This design was run with a modified .lib file in place of the original IHP SG13G2 PDK's. Gate delays, capacitances and power were changed (see the excerpt below), so these are not the results of the original IHP SG13G2. The PDK's .lef, .gds and wire RC files are unchanged.

<file path="src/rtl/lsu_mem_arbiter.sv">
// lsu_mem_arbiter
// Shares the single data-memory port between load issue and store commit.
// Loads have priority; a store that has waited through STARVE_LIM load grants
// wins the next free slot. An in-order tag FIFO tracks outstanding loads so
// each memory response is returned to the load queue with its ROB tag, and a
// flush marks every in-flight load so its response is dropped silently.
//
// Build option: define LSU_RAW_ORDER_EN to give a store priority over a load
// that targets the same data word in the same cycle.
module lsu_mem_arbiter #(
  parameter int ADDR_W     = 32,
  parameter int DATA_W     = 32,
  parameter int ROB_W      = 6,
  parameter int MAX_OUTST  = 4,
  parameter int STARVE_LIM = 4
) (
  input  logic                       clk,
  input  logic                       rst,
  input  logic                       flush,
  input  logic                       ld_req_valid,
  output logic                       ld_req_ready,
  input  logic [ADDR_W-1:0]          ld_req_addr,
  input  logic [ROB_W-1:0]           ld_req_rob,
  input  logic                       st_req_valid,
  output logic                       st_req_ready,
  input  logic [ADDR_W-1:0]          st_req_addr,
  input  logic [DATA_W-1:0]          st_req_data,
  input  logic [DATA_W/8-1:0]        st_req_be,
  output logic                       mem_req_valid,
  input  logic                       mem_req_ready,
  output logic                       mem_req_we,
  output logic [ADDR_W-1:0]          mem_req_addr,
  output logic [DATA_W-1:0]          mem_req_wdata,
  output logic [DATA_W/8-1:0]        mem_req_be,
  input  logic                       mem_resp_valid,
  input  logic [DATA_W-1:0]          mem_resp_data,
  output logic                       ld_resp_valid,
  output logic [ROB_W-1:0]           ld_resp_rob,
  output logic [DATA_W-1:0]          ld_resp_data,
  output logic [$clog2(MAX_OUTST):0] outst_cnt,
  output logic                       err_unexp_resp
);

  localparam int BE_W  = DATA_W / 8;
  localparam int PTR_W = $clog2(MAX_OUTST);
  localparam int CNT_W = PTR_W + 1;
  localparam int SC_W  = $clog2(STARVE_LIM + 1);

  // Request slot register
  logic                 mem_req_valid_r;
  logic                 mem_req_we_r;
  logic [ADDR_W-1:0]    mem_req_addr_r;
  logic [DATA_W-1:0]    mem_req_wdata_r;
  logic [BE_W-1:0]      mem_req_be_r;

  // Arbitration and tag FIFO state
  logic [SC_W-1:0]      starve_cnt_r;
  logic [PTR_W-1:0]     wr_ptr_r;
  logic [PTR_W-1:0]     rd_ptr_r;
  logic [CNT_W-1:0]     outst_cnt_r;
  logic                 err_unexp_r;
  logic [MAX_OUTST-1:0] drop_r;
  logic [ROB_W-1:0]     rob_mem_r [MAX_OUTST];

  logic slot_free_s;
  logic load_ok_s;
  logic starve_hit_s;
  logic raw_hit_s;
  logic ld_grant_s;
  logic st_grant_s;
  logic fifo_empty_s;
  logic pop_s;

`ifdef LSU_RAW_ORDER_EN
  localparam int OFF_W = $clog2(BE_W);
  // A store to the word a load is about to read must reach memory first
  assign raw_hit_s = ld_req_valid && st_req_valid &&
                     (ld_req_addr[ADDR_W-1:OFF_W] == st_req_addr[ADDR_W-1:OFF_W]);
`else
  assign raw_hit_s = 1'b0;
`endif

  assign fifo_empty_s = (outst_cnt_r == {CNT_W{1'b0}});
  assign pop_s        = mem_resp_valid && !fifo_empty_s;
  assign starve_hit_s = (starve_cnt_r == SC_W'(STARVE_LIM));

  // Pick at most one winner for the request slot; the count used is the registered one
  always_comb begin
    slot_free_s = !mem_req_valid_r || mem_req_ready;
    load_ok_s   = ld_req_valid && (outst_cnt_r < CNT_W'(MAX_OUTST)) && !flush;
    ld_grant_s  = 1'b0;
    st_grant_s  = 1'b0;
    if (slot_free_s) begin
      if (st_req_valid && (!load_ok_s || starve_hit_s || raw_hit_s)) begin
        st_grant_s = 1'b1;
      end else if (load_ok_s) begin
        ld_grant_s = 1'b1;
      end else begin
        ld_grant_s = 1'b0;
        st_grant_s = 1'b0;
      end
    end else begin
      ld_grant_s = 1'b0;
      st_grant_s = 1'b0;
    end
  end

  assign ld_req_ready = ld_grant_s;
  assign st_req_ready = st_grant_s;

  // Count load grants that overtake a waiting store; any store grant or idle store clears it
  always_ff @(posedge clk) begin
    if (rst) begin
      starve_cnt_r <= {SC_W{1'b0}};
    end else if (!st_req_valid || st_grant_s) begin
      starve_cnt_r <= {SC_W{1'b0}};
    end else if (ld_grant_s && !starve_hit_s) begin
      starve_cnt_r <= starve_cnt_r + SC_W'(1);
    end else begin
      starve_cnt_r <= starve_cnt_r;
    end
  end

  // Load the granted request into the slot; hold it until memory accepts
  always_ff @(posedge clk) begin
    if (rst) begin
      mem_req_valid_r <= 1'b0;
      mem_req_we_r    <= 1'b0;
      mem_req_addr_r  <= {ADDR_W{1'b0}};
      mem_req_wdata_r <= {DATA_W{1'b0}};
      mem_req_be_r    <= {BE_W{1'b0}};
    end else if (ld_grant_s) begin
      mem_req_valid_r <= 1'b1;
      mem_req_we_r    <= 1'b0;
      mem_req_addr_r  <= ld_req_addr;
      mem_req_wdata_r <= {DATA_W{1'b0}};
      mem_req_be_r    <= {BE_W{1'b1}};
    end else if (st_grant_s) begin
      mem_req_valid_r <= 1'b1;
      mem_req_we_r    <= 1'b1;
      mem_req_addr_r  <= st_req_addr;
      mem_req_wdata_r <= st_req_data;
      mem_req_be_r    <= st_req_be;
    end else if (mem_req_ready) begin
      mem_req_valid_r <= 1'b0;
    end else begin
      mem_req_valid_r <= mem_req_valid_r;
    end
  end

  // Tag FIFO pointers, occupancy, drop marks and the sticky unexpected-response flag
  always_ff @(posedge clk) begin
    if (rst) begin
      wr_ptr_r    <= {PTR_W{1'b0}};
      rd_ptr_r    <= {PTR_W{1'b0}};
      outst_cnt_r <= {CNT_W{1'b0}};
      err_unexp_r <= 1'b0;
      drop_r      <= {MAX_OUTST{1'b0}};
    end else begin
      if (ld_grant_s) begin
        wr_ptr_r <= wr_ptr_r + PTR_W'(1);
      end
      if (pop_s) begin
        rd_ptr_r <= rd_ptr_r + PTR_W'(1);
      end
      outst_cnt_r <= outst_cnt_r + CNT_W'(ld_grant_s) - CNT_W'(pop_s);
      err_unexp_r <= err_unexp_r || (mem_resp_valid && fifo_empty_s);
      // Marking stale slots too is harmless: a push rewrites its drop bit
      if (flush) begin
        drop_r <= {MAX_OUTST{1'b1}};
      end else if (ld_grant_s) begin
        drop_r[wr_ptr_r] <= 1'b0;
      end
    end
  end

  // ROB tag storage written on each load grant
  always_ff @(posedge clk) begin
    if (ld_grant_s) begin
      rob_mem_r[wr_ptr_r] <= ld_req_rob;
    end
  end

  assign mem_req_valid  = mem_req_valid_r;
  assign mem_req_we     = mem_req_we_r;
  assign mem_req_addr   = mem_req_addr_r;
  assign mem_req_wdata  = mem_req_wdata_r;
  assign mem_req_be     = mem_req_be_r;
  // A response in a flush cycle belongs to a load that is being squashed
  assign ld_resp_valid  = pop_s && !drop_r[rd_ptr_r] && !flush;
  assign ld_resp_rob    = rob_mem_r[rd_ptr_r];
  assign ld_resp_data   = mem_resp_data;
  assign outst_cnt      = outst_cnt_r;
  assign err_unexp_resp = err_unexp_r;

endmodule

</file>
<file path="config.mk">
export PLATFORM = ihp-sg13g2
export DESIGN_NAME = lsu_mem_arbiter
export DESIGN_NICKNAME = d
export VERILOG_FILES = /design/src/rtl/lsu_mem_arbiter.sv
export SDC_FILE = /design/constraint.sdc
export NUM_CORES = 1
export LEC_CHECK = 0
export ABC_CLOCK_PERIOD_IN_PS = 1000
export BUFFER_PORTS_ARGS = -buffer_cell sg13g2_buf_2
export CORE_ASPECT_RATIO = 1.5
export CORE_MARGIN = 20
export CORE_UTILIZATION = 45
export DETAILED_ROUTE_END_ITERATION = 12
export LIB_FILES = /design/modified/sg13g2_stdcell_typ_1p20V_25C.lib
export PLACE_DENSITY = 0.82
export SETUP_SLACK_MARGIN = 0.4
export SLEW_MARGIN = 0
export SYNTH_ARGS = -nofsm -noshare
export SYNTH_HDL_FRONTEND = slang
export SYNTH_SLANG_ARGS = --single-unit
</file>
<file path="constraint.sdc">
create_clock -name clk -period 1 [get_ports clk]
set_input_delay 0.1 -clock clk [delete_from_list [all_inputs] [get_ports clk]]
set_output_delay 0.1 -clock clk [all_outputs]
set_load 0.03 [all_outputs]
</file>
<file path="ihp-sg13g2_excerpts/config.mk">
# Excerpt of ihp-sg13g2/config.mk
# A value set with ?= is a default, which the design's own settings replace.
export DONT_USE_CELLS += \
sg13g2_lgcp_1 \
sg13g2_sighold \
sg13g2_slgcp_1 \
sg13g2_dfrbp_2
export MIN_ROUTING_LAYER    ?= Metal2
export MAX_ROUTING_LAYER    ?= Metal5
</file>
<file path="ihp-sg13g2_excerpts/tech.lef">
# Excerpt of ihp-sg13g2/lef/sg13g2_tech.lef
LAYER Metal1
  TYPE ROUTING ;
  DIRECTION HORIZONTAL ;
  PITCH 0.42 ;
  WIDTH 0.16 ;
END Metal1
LAYER Metal2
  TYPE ROUTING ;
  DIRECTION VERTICAL ;
  PITCH 0.48 ;
  WIDTH 0.20 ;
END Metal2
LAYER Metal3
  TYPE ROUTING ;
  DIRECTION HORIZONTAL ;
  PITCH 0.42 ;
  WIDTH 0.20 ;
END Metal3
LAYER Metal4
  TYPE ROUTING ;
  DIRECTION VERTICAL ;
  PITCH 0.48 ;
  WIDTH 0.20 ;
END Metal4
LAYER Metal5
  TYPE ROUTING ;
  DIRECTION HORIZONTAL ;
  PITCH 0.42 ;
  WIDTH 0.20 ;
END Metal5
# Excerpt of ihp-sg13g2/lef/sg13g2_stdcell.lef
SITE CoreSite
  CLASS CORE ;
  SIZE 0.48 BY 3.78 ;
END CoreSite
</file>
<file path="ihp-sg13g2_excerpts/setRC.tcl">
# Excerpt of ihp-sg13g2/setRC.tcl
# kohm/um and pF/um, for estimates until the routed wires are extracted.
set_layer_rc -layer Metal2 -resistance 2.53519E-03 -capacitance 1.69121E-04
set_layer_rc -layer Metal3 -resistance 1.54329E-03 -capacitance 1.82832E-04
set_layer_rc -layer Metal4 -resistance 6.31424E-04 -capacitance 1.66454E-04
set_layer_rc -layer Metal5 -resistance 6.84051E-04 -capacitance 8.57431E-05
set_wire_rc -signal -resistance 2.07259E-03 -capacitance 1.73072E-04
set_wire_rc -clock -resistance 2.48603E-03 -capacitance 1.44812E-04
</file>
<file path="ihp-sg13g2_excerpts/modified/cells.lib">
/* modified .lib (not the original values) */
/* Excerpt of the modified library that the flow read. Cells: for some kinds of gate, the type with
   the most instances after synthesis of run 1. It also covers part of the worst setup path after
   synthesis of run 1. Delay tables are given for some arcs of that path, cut to the rows and
   columns near its slews and loads. Of an arc's conditions, only those that set its delay on the
   path are kept. The other tables are samples, cut to their first index points. Everything else is
   left out. */
/* /design/modified/sg13g2_stdcell_typ_1p20V_25C.lib (modified) */
library (sg13g2_stdcell_typ_1p20V_25C) {
  delay_model : table_lookup;
  capacitive_load_unit (1,pf);
  leakage_power_unit : "1pW";
  time_unit : "1ns";
  voltage_unit : "1V";
  nom_voltage : 1.2;
  power_lut_template (POWER_7x7ds1) {
    variable_1 : input_transition_time;
    variable_2 : total_output_net_capacitance;
  }
  lu_table_template (TIMING_DELAY_7x7ds1) {
    variable_1 : input_net_transition;
    variable_2 : total_output_net_capacitance;
  }
  power_lut_template (passive_POWER_7x1ds1) {
    variable_1 : input_transition_time;
  }
  cell (sg13g2_a21oi_1) {
    area : 9.072;
    cell_leakage_power : 74.41;
    pin (Y) {
      direction : "output";
      function : "!((A1*A2)+B1)";
      timing () {
        related_pin : "A1";
        timing_sense : negative_unate;
        timing_type : combinational;
        cell_rise (TIMING_DELAY_7x7ds1) {
          index_1 ("0.0186, 0.0966");
          index_2 ("0.001, 0.0234, 0.039");
          values ( \
            "0.0440956, 0.167981, 0.252612", \
            "0.0682889, 0.198492, 0.283522" \
          );
        }
      }
      internal_power () {
        related_pin : "B1";
        rise_power (POWER_7x7ds1) {
          index_1 ("0.0186, 0.0966");
          index_2 ("0.001, 0.0234, 0.039");
          values ( \
            "0.00302055, 0.00362321, 0.00356762", \
            "0.00294049, 0.00328801, 0.00335271" \
          );
        }
      }
    }
    pin (A1) {
      direction : "input";
      capacitance : 0.00210974;
      rise_capacitance : 0.00209014;
      fall_capacitance : 0.00212934;
    }
    pin (A2) {
      direction : "input";
      capacitance : 0.00213464;
      rise_capacitance : 0.00216707;
      fall_capacitance : 0.00210221;
    }
    pin (B1) {
      direction : "input";
      capacitance : 0.0020148;
      rise_capacitance : 0.00206416;
      fall_capacitance : 0.00196545;
    }
  }
  cell (sg13g2_and4_1) {
    area : 14.5152;
    cell_leakage_power : 133.68;
    pin (X) {
      direction : "output";
      function : "(A*B*C*D)";
      timing () {
        related_pin : "C";
        timing_sense : positive_unate;
        timing_type : combinational;
        cell_rise (TIMING_DELAY_7x7ds1) {
          index_1 ("0.0966, 0.174");
          index_2 ("0.001, 0.0234");
          values ( \
            "0.129548, 0.195516", \
            "0.146593, 0.213468" \
          );
        }
      }
    }
    pin (A) {
      direction : "input";
      capacitance : 0.00165884;
      rise_capacitance : 0.00164948;
      fall_capacitance : 0.0016682;
    }
    pin (B) {
      direction : "input";
      capacitance : 0.00174705;
      rise_capacitance : 0.00177118;
      fall_capacitance : 0.00172292;
    }
    pin (C) {
      direction : "input";
      capacitance : 0.00174383;
      rise_capacitance : 0.00177448;
      fall_capacitance : 0.00171319;
    }
    pin (D) {
      direction : "input";
      capacitance : 0.0017494;
      rise_capacitance : 0.00178666;
      fall_capacitance : 0.00171214;
    }
  }
  cell (sg13g2_buf_1) {
    area : 7.2576;
    cell_leakage_power : 104.801;
    pin (X) {
      direction : "output";
      function : "A";
    }
    pin (A) {
      direction : "input";
      capacitance : 0.00228602;
      rise_capacitance : 0.00231566;
      fall_capacitance : 0.00225639;
    }
  }
  cell (sg13g2_buf_2) {
    area : 9.072;
    pin (X) {
      direction : "output";
      function : "A";
      timing () {
        related_pin : "A";
        timing_sense : positive_unate;
        timing_type : combinational;
        cell_rise (TIMING_DELAY_7x7ds1) {
          index_1 ("0.0186, 0.0966, 0.174");
          index_2 ("0.001, 0.0468, 0.078");
          values ( \
            "0.0297162, 0.0668871, 0.0900825", \
            "0.0495595, 0.0873032, 0.110473", \
            "0.0623985, 0.100927, 0.124133" \
          );
        }
      }
    }
    pin (A) {
      direction : "input";
      capacitance : 0.00264545;
      rise_capacitance : 0.00268963;
      fall_capacitance : 0.00260128;
    }
  }
  cell (sg13g2_dfrbpq_1) {
    area : 48.9888;
    cell_leakage_power : 423.728;
    pin (Q) {
      direction : "output";
      function : "IQ";
      timing () {
        related_pin : "CLK";
        timing_sense : non_unate;
        timing_type : rising_edge;
        cell_fall (TIMING_DELAY_7x7ds1) {
          index_1 ("0.0186, 0.0966");
          index_2 ("0.0234, 0.039, 0.0648");
          values ( \
            "0.121288, 0.141364, 0.174498", \
            "0.143175, 0.16333, 0.196447" \
          );
        }
      }
    }
    pin (CLK) {
      direction : "input";
      capacitance : 0.00227114;
      rise_capacitance : 0.00243487;
      fall_capacitance : 0.00208012;
      internal_power () {
        rise_power (passive_POWER_7x1ds1) {
          index_1 ("0.0186, 0.0966");
          values ( \
            "0.0117096, 0.0113001" \
          );
        }
      }
    }
    pin (D) {
      direction : "input";
      capacitance : 0.00116409;
      rise_capacitance : 0.00115581;
      fall_capacitance : 0.00117237;
    }
    pin (RESET_B) {
      direction : "input";
      capacitance : 0.00417106;
      rise_capacitance : 0.0041792;
      fall_capacitance : 0.00416427;
    }
    ff (IQ,IQN) {
      clear : "RESET_B'";
      clocked_on : "CLK";
      next_state : "D";
    }
  }
  cell (sg13g2_inv_1) {
    area : 5.4432;
    cell_leakage_power : 52.9227;
    pin (Y) {
      direction : "output";
      function : "!(A)";
      timing () {
        related_pin : "A";
        timing_sense : negative_unate;
        timing_type : combinational;
        cell_rise (TIMING_DELAY_7x7ds1) {
          index_1 ("0.0186, 0.0966, 0.174");
          index_2 ("0.001, 0.0234");
          values ( \
            "0.0125445, 0.0517871", \
            "0.0242984, 0.0777012", \
            "0.0301702, 0.0982283" \
          );
        }
      }
    }
    pin (A) {
      direction : "input";
      capacitance : 0.00272408;
      rise_capacitance : 0.00277324;
      fall_capacitance : 0.00267492;
    }
  }
  cell (sg13g2_mux2_1) {
    area : 18.144;
    cell_leakage_power : 177.364;
    pin (X) {
      direction : "output";
      function : "(!S*A0)+(S*A1)";
      timing () {
        related_pin : "S";
        timing_sense : negative_unate;
        timing_type : combinational;
        when : "(A0 * !A1)";
        cell_fall (TIMING_DELAY_7x7ds1) {
          index_1 ("0.0186, 0.0966");
          index_2 ("0.001, 0.0234");
          values ( \
            "0.115044, 0.169888", \
            "0.142753, 0.197538" \
          );
        }
      }
      internal_power () {
        related_pin : "S";
        rise_power (POWER_7x7ds1) {
          index_1 ("0.0186, 0.0966, 0.174");
          index_2 ("0.001, 0.0234, 0.039");
          values ( \
            "0.0161567, 0.0168341, 0.0168831", \
            "0.0159941, 0.0166372, 0.0167411", \
            "0.0159385, 0.0164556, 0.0165653" \
          );
        }
      }
    }
    pin (A0) {
      direction : "input";
      capacitance : 0.00241908;
      rise_capacitance : 0.00245602;
      fall_capacitance : 0.00238213;
    }
    pin (A1) {
      direction : "input";
      capacitance : 0.00250961;
      rise_capacitance : 0.0025464;
      fall_capacitance : 0.00247282;
    }
    pin (S) {
      direction : "input";
      capacitance : 0.00439377;
      rise_capacitance : 0.00443403;
      fall_capacitance : 0.00435351;
    }
  }
  cell (sg13g2_nand2_1) {
    area : 7.2576;
    cell_leakage_power : 88.5577;
    pin (Y) {
      direction : "output";
      function : "!(A*B)";
      timing () {
        related_pin : "A";
        timing_sense : negative_unate;
        timing_type : combinational;
        cell_rise (TIMING_DELAY_7x7ds1) {
          index_1 ("0.0186, 0.0966");
          index_2 ("0.001, 0.0234, 0.039");
          values ( \
            "0.0181744, 0.0694882, 0.104077", \
            "0.0349645, 0.10361, 0.139433" \
          );
        }
      }
    }
    pin (A) {
      direction : "input";
      capacitance : 0.00202015;
      rise_capacitance : 0.00204935;
      fall_capacitance : 0.00199095;
    }
    pin (B) {
      direction : "input";
      capacitance : 0.00208468;
      rise_capacitance : 0.00216722;
      fall_capacitance : 0.00200214;
    }
  }
  cell (sg13g2_nor2_1) {
    area : 7.2576;
    cell_leakage_power : 83.7527;
    pin (Y) {
      direction : "output";
      function : "!(A+B)";
    }
    pin (A) {
      direction : "input";
      capacitance : 0.00258458;
      rise_capacitance : 0.00256035;
      fall_capacitance : 0.0026088;
    }
    pin (B) {
      direction : "input";
      capacitance : 0.0024812;
      rise_capacitance : 0.00254385;
      fall_capacitance : 0.00241854;
    }
  }
  cell (sg13g2_nor4_2) {
    area : 21.7728;
    pin (Y) {
      direction : "output";
      function : "!(A+B+C+D)";
      timing () {
        related_pin : "D";
        timing_sense : negative_unate;
        timing_type : combinational;
        cell_rise (TIMING_DELAY_7x7ds1) {
          index_1 ("0.0186, 0.0966");
          index_2 ("0.001, 0.0468");
          values ( \
            "0.054794, 0.299124", \
            "0.0761527, 0.321667" \
          );
        }
      }
    }
    pin (A) {
      direction : "input";
      capacitance : 0.00489505;
      rise_capacitance : 0.0048385;
      fall_capacitance : 0.00495159;
    }
    pin (B) {
      direction : "input";
      capacitance : 0.00485959;
      rise_capacitance : 0.00484484;
      fall_capacitance : 0.00487432;
    }
    pin (C) {
      direction : "input";
      capacitance : 0.00482125;
      rise_capacitance : 0.00484513;
      fall_capacitance : 0.00479737;
    }
    pin (D) {
      direction : "input";
      capacitance : 0.00470387;
      rise_capacitance : 0.00486088;
      fall_capacitance : 0.00454687;
    }
  }
  cell (sg13g2_o21ai_1) {
    area : 9.072;
    cell_leakage_power : 141.837;
    pin (Y) {
      direction : "output";
      function : "!((A1+A2)*B1)";
      timing () {
        related_pin : "A1";
        timing_sense : negative_unate;
        timing_type : combinational;
        cell_rise (TIMING_DELAY_7x7ds1) {
          index_1 ("0.0186, 0.0966");
          index_2 ("0.001, 0.0234, 0.039");
          values ( \
            "0.0608258, 0.203501, 0.301195", \
            "0.086767, 0.232989, 0.330942" \
          );
        }
      }
    }
    pin (A1) {
      direction : "input";
      capacitance : 0.00252866;
      rise_capacitance : 0.00259813;
      fall_capacitance : 0.00245919;
    }
    pin (A2) {
      direction : "input";
      capacitance : 0.00250545;
      rise_capacitance : 0.00264566;
      fall_capacitance : 0.00236525;
    }
    pin (B1) {
      direction : "input";
      capacitance : 0.00240722;
      rise_capacitance : 0.00247472;
      fall_capacitance : 0.00233973;
    }
  }
  cell (sg13g2_or3_1) {
    area : 12.7008;
    cell_leakage_power : 168.254;
    pin (X) {
      direction : "output";
      function : "(A+B+C)";
      timing () {
        related_pin : "A";
        timing_sense : positive_unate;
        timing_type : combinational;
        cell_rise (TIMING_DELAY_7x7ds1) {
          index_1 ("0.0186, 0.0966, 0.174");
          index_2 ("0.001, 0.0234");
          values ( \
            "0.0348605, 0.0713864", \
            "0.0569387, 0.0936776", \
            "0.0719491, 0.109278" \
          );
        }
      }
    }
    pin (A) {
      direction : "input";
      capacitance : 0.0018419;
      rise_capacitance : 0.00184942;
      fall_capacitance : 0.0018344;
    }
    pin (B) {
      direction : "input";
      capacitance : 0.00179462;
      rise_capacitance : 0.00182071;
      fall_capacitance : 0.00176852;
    }
    pin (C) {
      direction : "input";
      capacitance : 0.00170619;
      rise_capacitance : 0.00177457;
      fall_capacitance : 0.00163781;
    }
  }
  cell (sg13g2_tiehi) {
    area : 7.2576;
    cell_leakage_power : 80.7119;
    pin (L_HI) {
      direction : "output";
      function : "1";
    }
  }
  cell (sg13g2_xnor2_1) {
    area : 14.5152;
    cell_leakage_power : 183.081;
    pin (Y) {
      direction : "output";
      function : "!(A^B)";
      timing () {
        related_pin : "A";
        timing_sense : non_unate;
        timing_type : combinational;
        cell_rise (TIMING_DELAY_7x7ds1) {
          index_1 ("0.0186, 0.0966, 0.174");
          index_2 ("0.001, 0.0234, 0.039");
          values ( \
            "0.0495005, 0.169638, 0.251476", \
            "0.0745634, 0.198911, 0.28108", \
            "0.090133, 0.224194, 0.307073" \
          );
        }
      }
    }
    pin (A) {
      direction : "input";
      capacitance : 0.00371038;
      rise_capacitance : 0.00373229;
      fall_capacitance : 0.00368848;
    }
    pin (B) {
      direction : "input";
      capacitance : 0.00335828;
      rise_capacitance : 0.00337234;
      fall_capacitance : 0.00334423;
    }
  }
}
</file>
Results with the modified .lib:
Word level (Yosys, flattened, before mapping)
Memories as Yosys holds them, arrays and structs flattened. A register that Yosys moved wholly into a read port is not among the register bits.
Index checks and enable logic that the tools add are counted.

cells by class
  add/sub/neg operators = 5
  order comparisons = 4
  eq/ne operators = 1
  mux-type cells = 22
  bitwise operators = 2
  reduce and logical (&&, ||, !) cells = 26

operators with widths
  cell                 count
  $mux 32              2
  $mux 4               4
  $mux 1               12
  $logic_and 1x1->1    9
  $logic_not 1->1      7
  $lt 2x3->1 const B   2
  $add 2x1->2 const B  2
  $and 4x4->4          1
  $logic_or 1x1->1     4
  $mux 2               2
  $not 4->4            1
  $reduce_bool 2->1    2
  $reduce_or 2->1      2
  $add 3x1->3          1
  $add 3x1->3 const B  1
  $eq 3x3->1 const B   1
  $logic_not 3->1      1
  $lt 3x3->1 const B   1
  $reduce_bool 3->1    1
  $sub 3x1->3          1
  $bmux 1 s2           1
  $demux 1 s2          1
  $ge 2x1->1 const B   1

storage, ports and cells
  register bits = 85
  bits in writable memories = 24
  input bits = 145
  output and inout bits = 115
  memories kept = 1

memories
  name       depth  bits a word  read ports  clocked after memory_dff  wr ports  RTL line  text
  rob_mem_r  4      6            1           1                         1         63        logic [ROB_W-1:0] rob_mem_r [MAX_OUTST];

Logic depth before layout (Yosys ltp)
Gate-level depths: netlist of run 1.

  depth in word-level cells = 10
  gate-level depth with buffers = 8

Worst setup path after synthesis of run 1
Ideal clock, no wire load.

  path kind = register to register
  start point = register mem_req_valid_r (netlist: mem_req_valid)
  end point = memory rob_mem_r[0][0]
  arrival time = 0.635 ns
  required time = 0.931 ns
  path slack = 0.296 ns
  stages on the path, launching flop included = 6
  path buffers = 1
  clock period less this slack = 0.704 ns
  cells stage by stage = dfrbpq_1 > nor2b_2 > nor4_2 > and4_1 > buf_2 > mux2_1

between the ends
  cells in the longest elaborated chain, start to end = 5

RTL lines
  what                          RTL line  text
  start: declaration            50        logic mem_req_valid_r;
  start signal: assignment      147       mem_req_valid_r <= mem_req_valid_r;
  $logic_not 1->1               89        slot_free_s = !mem_req_valid_r || mem_req_ready;
  $logic_or 1x1->1              89
  $mux 1                        93        if (slot_free_s) begin
  $mux 1                        179       if (ld_grant_s) begin
  $mux 1 (not written as such)  180       rob_mem_r[wr_ptr_r] <= ld_req_rob;
  end: declaration              63

Every way passes these cells.

Final worst setup path of run 1
  start point = register mem_req_valid_r (netlist: mem_req_valid)
  end point = register wr_ptr_r[1]

between the ends
  cells in the longest elaborated chain, start to end = 3

RTL lines
  what                    RTL line  text
  $logic_not 1->1         89
  $logic_or 1x1->1        89
  $mux 1                  93
  end signal: assignment  154       wr_ptr_r <= {PTR_W{1'b0}};
  end signal: assignment  161       wr_ptr_r <= wr_ptr_r + PTR_W'(1);
  end: declaration        58        logic [PTR_W-1:0] wr_ptr_r;

Every way passes these cells.
A chain may end at the register's enable or synchronous reset.

The excerpt's cells in the synthesized netlist of run 1
cells by type
  cell type         count  area (um2)
  dfrbpq_1          111    5437.8
  inv_1             80     435.5
  nand2_1           68     493.5
  mux2_1            56     1016.1
  a21oi_1           55     499.0
  buf_1             53     384.7
  o21ai_1           40     362.9
  nor2_1            13     94.3
  buf_2             9      81.6
  xnor2_1           3      43.5
  nor4_2            1      21.8
  and4_1            1      14.5
  or3_1             1      12.7
  tiehi             1      7.3
  other types (18)  70     1101.3
  total             562    10006.3

Cell delays on the worst setup path before layout of run 1
Ideal clock, no wire load.

launch
  path kind = register to register
  launch clock arrival = 0.0000 ns

arc by arc
  cell type  pins      edge in and out  input transition (ns)  load capacitance (pF)  cell delay (ns)  arrival at the output (ns)
  dfrbpq_1   CLK -> Q  rise -> fall     0.0000                 0.0343                 0.1300           0.1300
  nor2b_2    B_N -> Y  fall -> fall     0.0644                 0.0086                 0.0895           0.2196
  nor4_2     D -> Y    fall -> rise     0.0284                 0.0087                 0.0986           0.3182
  and4_1     C -> X    rise -> rise     0.1204                 0.0027                 0.1398           0.4580
  buf_2      A -> X    rise -> rise     0.0304                 0.0282                 0.0548           0.5128
  mux2_1     S -> X    rise -> fall     0.0361                 0.0012                 0.1217           0.6345

at the end point
  arrival time = 0.6345 ns
  required time = 0.9307 ns
  path slack = 0.2962 ns

Results with the modified .lib:
==> results.md, run 1 <==
- Data arrival, critical path: 0.85 ns
- Post-synthesis cell area: 10010 µm²
- Setup violations, final: 0
- Hpwl dp: 16790 µm
- CTS H-tree depth: 4
- DRT antenna net count: 0
- Commonest cells in the netlist: dfrbpq_1, inv_1, nand2_1, mux2_1, a21oi_1
- Post-layout min period: 0.7813 ns
- Cell with the most instances after synthesis: dfrbpq_1
- First-pass GRT wire length: 33010 µm
- Clk_skew: 0.002697 ns
- Failing checks: fanout limit
- Die X: 161.8 µm
- Critical path launch point type: register
- Worst Hold Slack: 0.05867 ns
- P_leak: 657.5 nW
- Final #Nets: 1063
- Worst Path Required: 1.07 ns
- Worst Setup End Kind: register
- PortBufs: 195
- Status: finished with violations
- Drt wl/cell: 24.20 µm
- Largest family of logic cells by synthesized area: compound AO/OA/AOI/OAI gates
- Unrepaired setup endpoints after global routing: yes
- Mean Syn Cell Area: 17.81 µm²
- Synth warn: 1
- Tapcell count: 0
- Relative slew slack: 95.07%
- Maxcap violations: 0
- CTS tree: built
- Initial Util: 46.38%
- GRT Util Overall: 8.238%
- Root Buffer: buf_8
- Final Slew Violations: 0
- WHS Endpoint: mem_req_be[2]$_SDFFE_PP0P_
- Flop pwr share: 45.5%
- Crit path max fanout: 4
- Total length of routed wires: 22500 µm
- Fin crit share: 78.13%
- XOR/XNOR Fraction of Synth Area: 0.8704%
- # rows: 47
- Pin count of the biggest net entering global routing: 17
- Hold wc startpoint: st_req_be[2]
- Die height: 222.6 µm
- Total gr overflow: 0
- Switching part of the total: 13.79%
- Syn Inst Count: 562
- VDD IR max: 18.11 mV
- Clock tree sinks: 111
- WHS Path Cells: 3
- Sequential share of the synthesized area: 54.34%
- Top-area cell type share of the netlist area: 54.34%
- Via count: 4623
- CTS clk-pin slew, worst paths: 0.01 ns
- PD cells: 1059 nW/µm²
- Gpl congestion: 0.5929
- Total Power: 15.64 mW
- Fmax: 1280 MHz
- R2R setup slack: 0.22 ns
- Initial antenna violation count: 0
- Post-synth top area cell: dfrbpq_1
- Worst slew pin tran: 0.1236 ns
- Worst r2r path cells: 11
- Clock Latency Late Sink: 0.15 ns
- Via density: 4.971
- CTS Buffer Depth: 2
- IO Count: 260
- Number of iterations in the first detailed-routing pass: 4
- Diode count: 0
- Die ar.: 36010 µm²
- Gate power share: 15.8%
- Fin Setup TNS: 0 ns
- CTS buffer count: 17
- Yosys cell types: 32
- Main synth FF type: dfrbpq_1
- Core area: 21580 µm²
- Compound-gate portion of the synthesized area: 12.98%
- Vias in the first global route: 4799
- R2R Path Start: mem_req_valid$_SDFFE_PP0P_
- Reg-to-reg endpoint: wr_ptr_r[1]$_SDFFE_PP0P_
- Worst hold path type: in2reg
- Synth area leaders: dfrbpq_1, mux2_1, a21oi_1
- Clk pwr share: 38.7%
- Post-synthesis mux area share: 12.82%
- Sw power: 2.157 mW
- Area share of and/or/nand/nor cells after synthesis: 8.450%
- Share of layout cells above drive strength 1: 39.68%
- DRC viols: 0
- Max-fanout violation count: 1
- Internal power: 13.48 mW
- Initial detailed-routing violation count: 128
- Layout area overhead: 47.63%
- CP Class: reg2reg
- Seq cells post-synth: 111
- CTS Hold Buffers Added: 0
- Final hold vios: 0
-- cells in the final DEF (no fill, tap or decap), drive strengths merged --
master  synthesis  layout
buf            69     327
tiehi           1     111
dfrbpq        111     111
inv            81      81
a21oi          81      81
nand2          69      69
mux2           56      56
o21ai          40      40
nor2           13      13
mux4            7       7
nand2b          5       5
a21o            3       3
xnor2           3       3
nand4           3       3
nand3           3       3
xor2            3       3
nor2b           3       3
nor3            3       3
a22oi           2       2
nor4            1       1
or2             1       1
or3             1       1
and4            1       1
and2            1       1
and3            1       1
-- power groups by stage --
stage / Sequential, mW / Combinational, mW / Clock, mW
finish: 7.11 / 2.47 / 6.06
CTS: 7.11 / 2.35 / 6.12
detailed placement: 7.14 / 1.86 / 0
global placement: 7.13 / 1.84 / 0
global route: 7.14 / 2.61 / 6.27
floorplan: 7.28 / 1.13 / 0
-- worst max-delay path by stage --
stage | start | endpoint | slack (ns)
after floorplan | mem_req_valid$_SDFFE_PP0P_ | rob_mem_r[0][0]$_DFFE_PP_ | 0.32
after global placement | flush | rob_mem_r[0][4]$_DFFE_PP_ | 0.15
after detailed placement | flush | rob_mem_r[0][2]$_DFFE_PP_ | 0.09
after CTS | mem_req_valid$_SDFFE_PP0P_ | ld_req_ready | 0.23
after global routing | mem_req_valid$_SDFFE_PP0P_ | wr_ptr_r[1]$_SDFFE_PP0P_ | 0.18
final | mem_req_valid$_SDFFE_PP0P_ | wr_ptr_r[1]$_SDFFE_PP0P_ | 0.22
-- metal layers --
layer	vias up	GRT usage, %	wire length [µm]
Metal1	2509	-	-
Metal2	2055	20.96	12570
Metal3	59	12.90	9703
Metal4	0	0.08969	231
Metal5	-	0	0
-- cells by family (layout without fill, tap and decap cells) --
group,after synthesis,after routing
flops,111,111
simple gates,105,105
compound gates,126,126
xor+xnor,6,6
other cells,1,111
buf+inv,150,408
mux,63,63
-- what timing repair did --
action	in CTS	in global routing
setup endpoints to repair	117	118
setup buffers	35	14
pin swaps	29	27
resized for setup	131	43
cloned	0	0
-- state kept, by name, indices dropped and copies added, names as in the netlist, 2 cells and up, named ones only --
signal	flops
starve_cnt_r	3
rob_mem_r	24
mem_req_wdata	32
drop_r	4
wr_ptr_r	2
rd_ptr_r	2
outst_cnt	3
mem_req_be	4
mem_req_addr	32
-- through the flow --
| step | util [%] | cell area (µm²) | worst slack [ns] | cells |
|---|---|---|---|---|
| 4_1_cts | 66.82 | 14420 | 0.2345 | 916 |
| 6_report | 68.47 | 14770 | 0.2188 | 930 |
| 3_3_place_gp | 57.40 | 12380 | 0.1463 | 849 |
| 5_1_grt | 68.47 | 14770 | 0.1787 | 930 |
| 2_1_floorplan | - | 10940 | 0.3212 | 672 |
| 3_5_place_dp | 57.43 | 12390 | 0.08507 | 850 |
-- layout make-up --
class                      count  area, µm²
fill                         997       6802
sequential                   111       5445
multi-input combinational    300       3845
timing repair buffer         296       3368
clock buffer                  31      851.0
tie                          111      805.6
inverter                      81      459.0
-- critical path, cell delays in order (launching register included) --
cell	delay [ns]
dfrbpq_2	0.10
nor2b_2	0.08
nor4_2	0.08
buf_2	0.06
buf_2	0.05
buf_8	0.04
nand4_1	0.08
buf_2	0.06
buf_1	0.03
buf_1	0.04
buf_1	0.04
a21oi_2	0.06
No activity file was read; power rests on OpenSTA's default activity.
==> run 2, diff against run 1 <==
--- a/config.mk
+++ b/config.mk
@@ -5,7 +5,7 @@
 export SDC_FILE = /design/constraint.sdc
 export NUM_CORES = 1
 export LEC_CHECK = 0
-export ABC_CLOCK_PERIOD_IN_PS = 1000
+export ABC_CLOCK_PERIOD_IN_PS = 800
 export BUFFER_PORTS_ARGS = -buffer_cell sg13g2_buf_2
 export CORE_ASPECT_RATIO = 1.5
 export CORE_MARGIN = 20
==> constraint.sdc (replaced) <==
create_clock -name clk -period 0.8 [get_ports clk]
set_input_delay 0.08 -clock clk [delete_from_list [all_inputs] [get_ports clk]]
set_output_delay 0.08 -clock clk [all_outputs]
set_load 0.03 [all_outputs]
Results with the modified .lib:
==> results.md, run 2 (synthesis gave the netlist of run 1 again) <==
- GRT Util Overall: 8.440%
- Fmax: 1299 MHz
- Die X: 161.8 µm
- Total gr overflow: 0
- Clk_skew: 0.006529 ns
- CP Launch Point: starve_cnt_r[2]$_SDFFE_PP0P_
- Placed cell area: 12710 µm²
- Hpwl dp: 17580 µm
- Metal3 WL: 10040 µm
- Share of layout cells above drive strength 1: 48.57%
- Status: finished with violations
- Clock tree sinks: 111
- PortBufs: 195
- Post-layout util: 73.99%
- Initial antenna violation count: 0
- Final #Nets: 1079
- Root Buffer: buf_8
- Fin Setup TNS: 0 ns
- Final instance area: 15960 µm²
- Final Slew Violations: 0
- WHS Endpoint: mem_req_be[0]$_SDFFE_PP0P_
- Reg-to-reg endpoint: mem_req_wdata[21]$_SDFFE_PP0P_
- Worst slew pin tran: 0.1249 ns
- Data arrival, critical path: 0.84 ns
- Worst Setup End Kind: register
- Maxcap violations: 0
- R2R setup slack: 0.03 ns
- Worst r2r path cells: 13
- CTS clk-pin slew, worst paths: 0.01 ns
- P_leak: 609.1 nW
- Die ar.: 36010 µm²
- Critical path launch point type: register
- Number of iterations in the first detailed-routing pass: 4
- VDD IR max: 19.91 mV
- Clock Latency Late Sink: 0.15 ns
- Hold wc startpoint: st_req_be[0]
- Total length of routed wires: 25350 µm
- R2R Path Start: starve_cnt_r[2]$_SDFFE_PP0P_
- Max-fanout violation count: 1
- Via count: 4907
- CP Class: reg2reg
- Initial Util: 46.38%
- Drt wl/cell: 26.77 µm
- Vias in the first global route: 4761
- DRC viols: 0
- Most frequent cells in the layout: buf_2, tiehi, buf_8
- Die height: 222.6 µm
- Relative slew slack: 95.02%
- Via density: 5.182
- IO Count: 260
- Worst Path Required: 0.87 ns
- Initial detailed-routing violation count: 222
- Pin count of the biggest net entering global routing: 17
- PD cells: 1275 nW/µm²
- Metal2 Wirelength: 14370 µm
- CTS tree: built
- CTS Buffer Depth: 2
- First-pass GRT wire length: 33580 µm
- Failing checks: fanout limit
- Worst Hold Slack: 0.03479 ns
- Worst hold path type: in2reg
- Commonest non-fill, non-tap cell in the layout: buf_2
- # rows: 47
- DRT antenna net count: 0
- Final worst slack: 0.03038 ns
- DP Worst Slack: 0.02110 ns
- CTS Hold Buffers Added: 0
- CTS H-tree depth: 4
- Final hold vios: 0
- Diode count: 0
- Crit path max fanout: 7
- Tapcell count: 0
- CTS buffer count: 17
- Core area: 21580 µm²
- Fin crit share: 96.20%
- Setup violations, final: 0
- Unrepaired setup endpoints after global routing: yes
- Post-layout min period: 0.7696 ns
- Routed Metal4 length: 937 µm
- Gpl congestion: 0.6109
- Layout area overhead: 59.53%
- WHS Path Cells: 3
-- run 2: cell types whose count changed in the layout (fill, tap and decap cells not counted), moves of 4 or more --
cell      before  now
buf_1         59   63
buf_8         32   84
dfrbpq_1     107   51
nand2_1       55   35
buf_2        202  143
buf_4         11   32
nand2_2       14   34
dfrbpq_2       4   60
-- run 2: metrics by stage --
stage / power, mW / instances
floorplan: 10.65 / 672
global placement: 11.30 / 852
detailed placement: 11.35 / 852
CTS: 19.56 / 905
global route: 20.81 / 947
finish: 20.35 / 947
-- run 2: per-layer routing --
layer   share of wire (%)  global-route usage [%]
Metal4                3.7                  0.1281
Metal3                 40                   12.28
Metal5                  0                       0
Metal2                 57                   22.68
-- run 2: worst max path at each step --
stage / to / slack (ns) / cells after the start
final: mem_req_wdata[21]$_SDFFE_PP0P_ / 0.03 / 13
after global routing: mem_req_wdata[21]$_SDFFE_PP0P_ / 0.01 / 13
after CTS: ld_req_ready / 0.03 / 7
after detailed placement: rob_mem_r[0][1]$_DFFE_PP_ / 0.02 / 6
after global placement: rob_mem_r[0][2]$_DFFE_PP_ / 0.06 / 6
after floorplan: rob_mem_r[0][0]$_DFFE_PP_ / 0.12 / 5
-- run 2: layout make-up --
cell class	count	area, µm²
multi-input combinational	300	3930
clock buffer	32	858.2
inverter	81	482.6
sequential	111	5547
fill	847	5612
tie	111	805.6
timing repair buffer	312	4340
-- run 2: critical path: stages, from the launching register on --
cell and delay (ns):
dfrbpq_1 0.10, nor2b_2 0.09, buf_1 0.04, buf_2 0.04, nand2_2 0.04, nand2_2 0.04, buf_8 0.04, buf_1 0.04
buf_8 0.03, nand2_2 0.04, buf_8 0.05, buf_2 0.04, buf_8 0.04, a21oi_2 0.07
-- run 2: power breakdown --
group / internal (mW) / switching, mW / total [mW]
Clock: 6.11 / 1.53 / 7.64
Combinational: 2.61 / 1.09 / 3.70
Sequential: 8.78 / 0.231 / 9.01
-- run 2: repair_timing --
action                                 in CTS  in global routing
cloned                                      0                  0
resized for setup                         128                194
endpoints found under the hold margin       0                  0
setup buffers                              21                 42
pin swaps                                  24                 40
setup endpoints to repair                 151                191
==> run 3, diff against run 2 <==
--- a/config.mk
+++ b/config.mk
@@ -7,12 +7,14 @@
 export LEC_CHECK = 0
 export ABC_CLOCK_PERIOD_IN_PS = 800
 export BUFFER_PORTS_ARGS = -buffer_cell sg13g2_buf_2
+export CELL_PAD_IN_SITES_DETAIL_PLACEMENT = 0
+export CELL_PAD_IN_SITES_GLOBAL_PLACEMENT = 2
 export CORE_ASPECT_RATIO = 1.5
 export CORE_MARGIN = 20
-export CORE_UTILIZATION = 45
+export CORE_UTILIZATION = 31
 export DETAILED_ROUTE_END_ITERATION = 12
 export LIB_FILES = /design/modified/sg13g2_stdcell_typ_1p20V_25C.lib
-export PLACE_DENSITY = 0.82
+export PLACE_DENSITY = 0.88
 export SETUP_SLACK_MARGIN = 0.4
 export SLEW_MARGIN = 0
 export SYNTH_ARGS = -nofsm -noshare
Results with the modified .lib:
==> results.md, run 3 (synthesis gave the netlist of run 1 again) <==
- CTS Buffer Depth: 2
- Total Power: 20.68 mW
- Via count: 4678
- Critical path launch point type: register
- Fmax: 1316 MHz
- Data arrival, critical path: 0.83 ns
- Gpl congestion: 0.5727
- CTS H-tree depth: 4
- Die ar.: 48550 µm²
- Layout area overhead: 65.15%
- Initial antenna violation count: 0
- DRC viols: 0
- PortBufs: 195
- Setup violations, final: 0
- Tapcell count: 0
- CTS buffer count: 17
- Number of iterations in the first detailed-routing pass: 4
- Post-layout min period: 0.7596 ns
- Most frequent cells in the layout: buf_2, tiehi, buf_8
- GRT Util Overall: 6.324%
- Worst Path Required: 0.87 ns
- Via density: 4.888
- Die X: 186.7 µm
- Final Slew Violations: 0
- Maxcap violations: 0
- IO Count: 260
- Commonest non-fill, non-tap cell in the layout: buf_2
- Worst slew pin tran: 0.1313 ns
- CTS Hold Buffers Added: 0
- Status: finished with violations
- P_leak: 1400 nW
- Initial detailed-routing violation count: 151
- Relative slew slack: 94.76%
- Final hold vios: 0
- Clk_skew: 0.001684 ns
- Placed cell area: 12840 µm²
- Die height: 260.0 µm
- Worst Setup End Kind: register
- Initial Util: 31.72%
- Worst hold path type: in2reg
- Failing checks: fanout limit
- DRT antenna net count: 0
- Root Buffer: buf_8
- Crit path max fanout: 6
- Total length of routed wires: 23600 µm
- Clock Latency Late Sink: 0.14 ns
- CTS clk-pin slew, worst paths: 0.01 ns
- Core area: 31540 µm²
- Max-fanout violation count: 1
- Final instance area: 16530 µm²
- First-pass GRT wire length: 34550 µm
- CP Class: reg2reg
- Fin crit share: 94.95%
- Share of layout cells above drive strength 1: 50.37%
- Fillers: 1738
- Final #Nets: 1089
- Vias in the first global route: 5019
- Total gr overflow: 0
- Drt wl/cell: 24.66 µm
- VDD IR max: 9.429 mV
- Diode count: 0
- Unrepaired setup endpoints after global routing: yes
- PD cells: 1251 nW/µm²
- Clock tree sinks: 111
- CTS tree: built
- Hpwl dp: 17710 µm
- Pin count of the biggest net entering global routing: 17
- # rows: 57
[run 3: worst paths after layout]
path / slack (ns) / start / depth (start not counted) / to
setup / recovery: 0.04 / starve_cnt_r[2]$_SDFFE_PP0P_ / 11 / mem_req_wdata[29]$_SDFFE_PP0P_
hold / removal: 0.04 / st_req_be[0] / 3 / mem_req_be[0]$_SDFFE_PP0P_
setup reg to reg: 0.04 / starve_cnt_r[2]$_SDFFE_PP0P_ / 11 / mem_req_wdata[29]$_SDFFE_PP0P_
hold reg to reg: 0.18 / mem_req_wdata[0]$_SDFFE_PP0P_ / 2 / mem_req_wdata[0]$_SDFFE_PP0P_
[run 3: critical path: stages, from the launching register on]
cell and delay (ns):
dfrbpq_1 0.10, nor2b_2 0.09, nand2b_1 0.05, a21o_1 0.11, buf_2 0.05, buf_8 0.04, inv_8 0.02, buf_16 0.03
buf_1 0.05, buf_16 0.04, nand2_2 0.04, a21oi_2 0.07
[run 3: where the power goes]
part / switching (mW) / internal, mW
combinational: 1.06 / 2.89
clock: 1.58 / 6.12
sequential: 0.223 / 8.80
total: 2.87 / 17.8
[run 3: cell type report]
cell class / instances / area (µm²) / area share [%]
clock buffer: 32 / 858.2 / 5.193
inverter: 81 / 466.3 / 2.822
multi-input combinational: 300 / 3935 / 23.81
sequential: 111 / 5576 / 33.74
tie: 111 / 805.6 / 4.875
timing repair buffer: 322 / 4884 / 29.56
[run 3: per-layer routing]
metal   vias up  wire length [µm]  track usage, %
Metal1     2558                 -               -
Metal2     2066             12980           15.38
Metal3       54             10300           10.28
Metal4        0               310         0.07168
Metal5        -                 0               0
[run 3: what timing repair did]
action / CTS / global route
resized for setup: 174 / 202
pin swaps: 49 / 30
endpoints found under the hold margin: 0 / 0
setup buffers: 35 / 28
setup endpoints to repair: 161 / 190
cloned: 0 / 0
[run 3: stage by stage]
stage                     worst slack [ns]  hold slack [ns]  utilization [%]   TNS, ns  instances
after detailed placement          0.002825           0.1601            40.71         0        862
final                              0.04040          0.03921            52.39         0        957
after floorplan                     0.1212           0.1405                -         0        672
after global placement             0.04183           0.1601            40.68         0        861
after global routing             -0.009267          0.02004            52.39  -0.01531        957
after CTS                          0.02355          0.01959            47.77         0        929
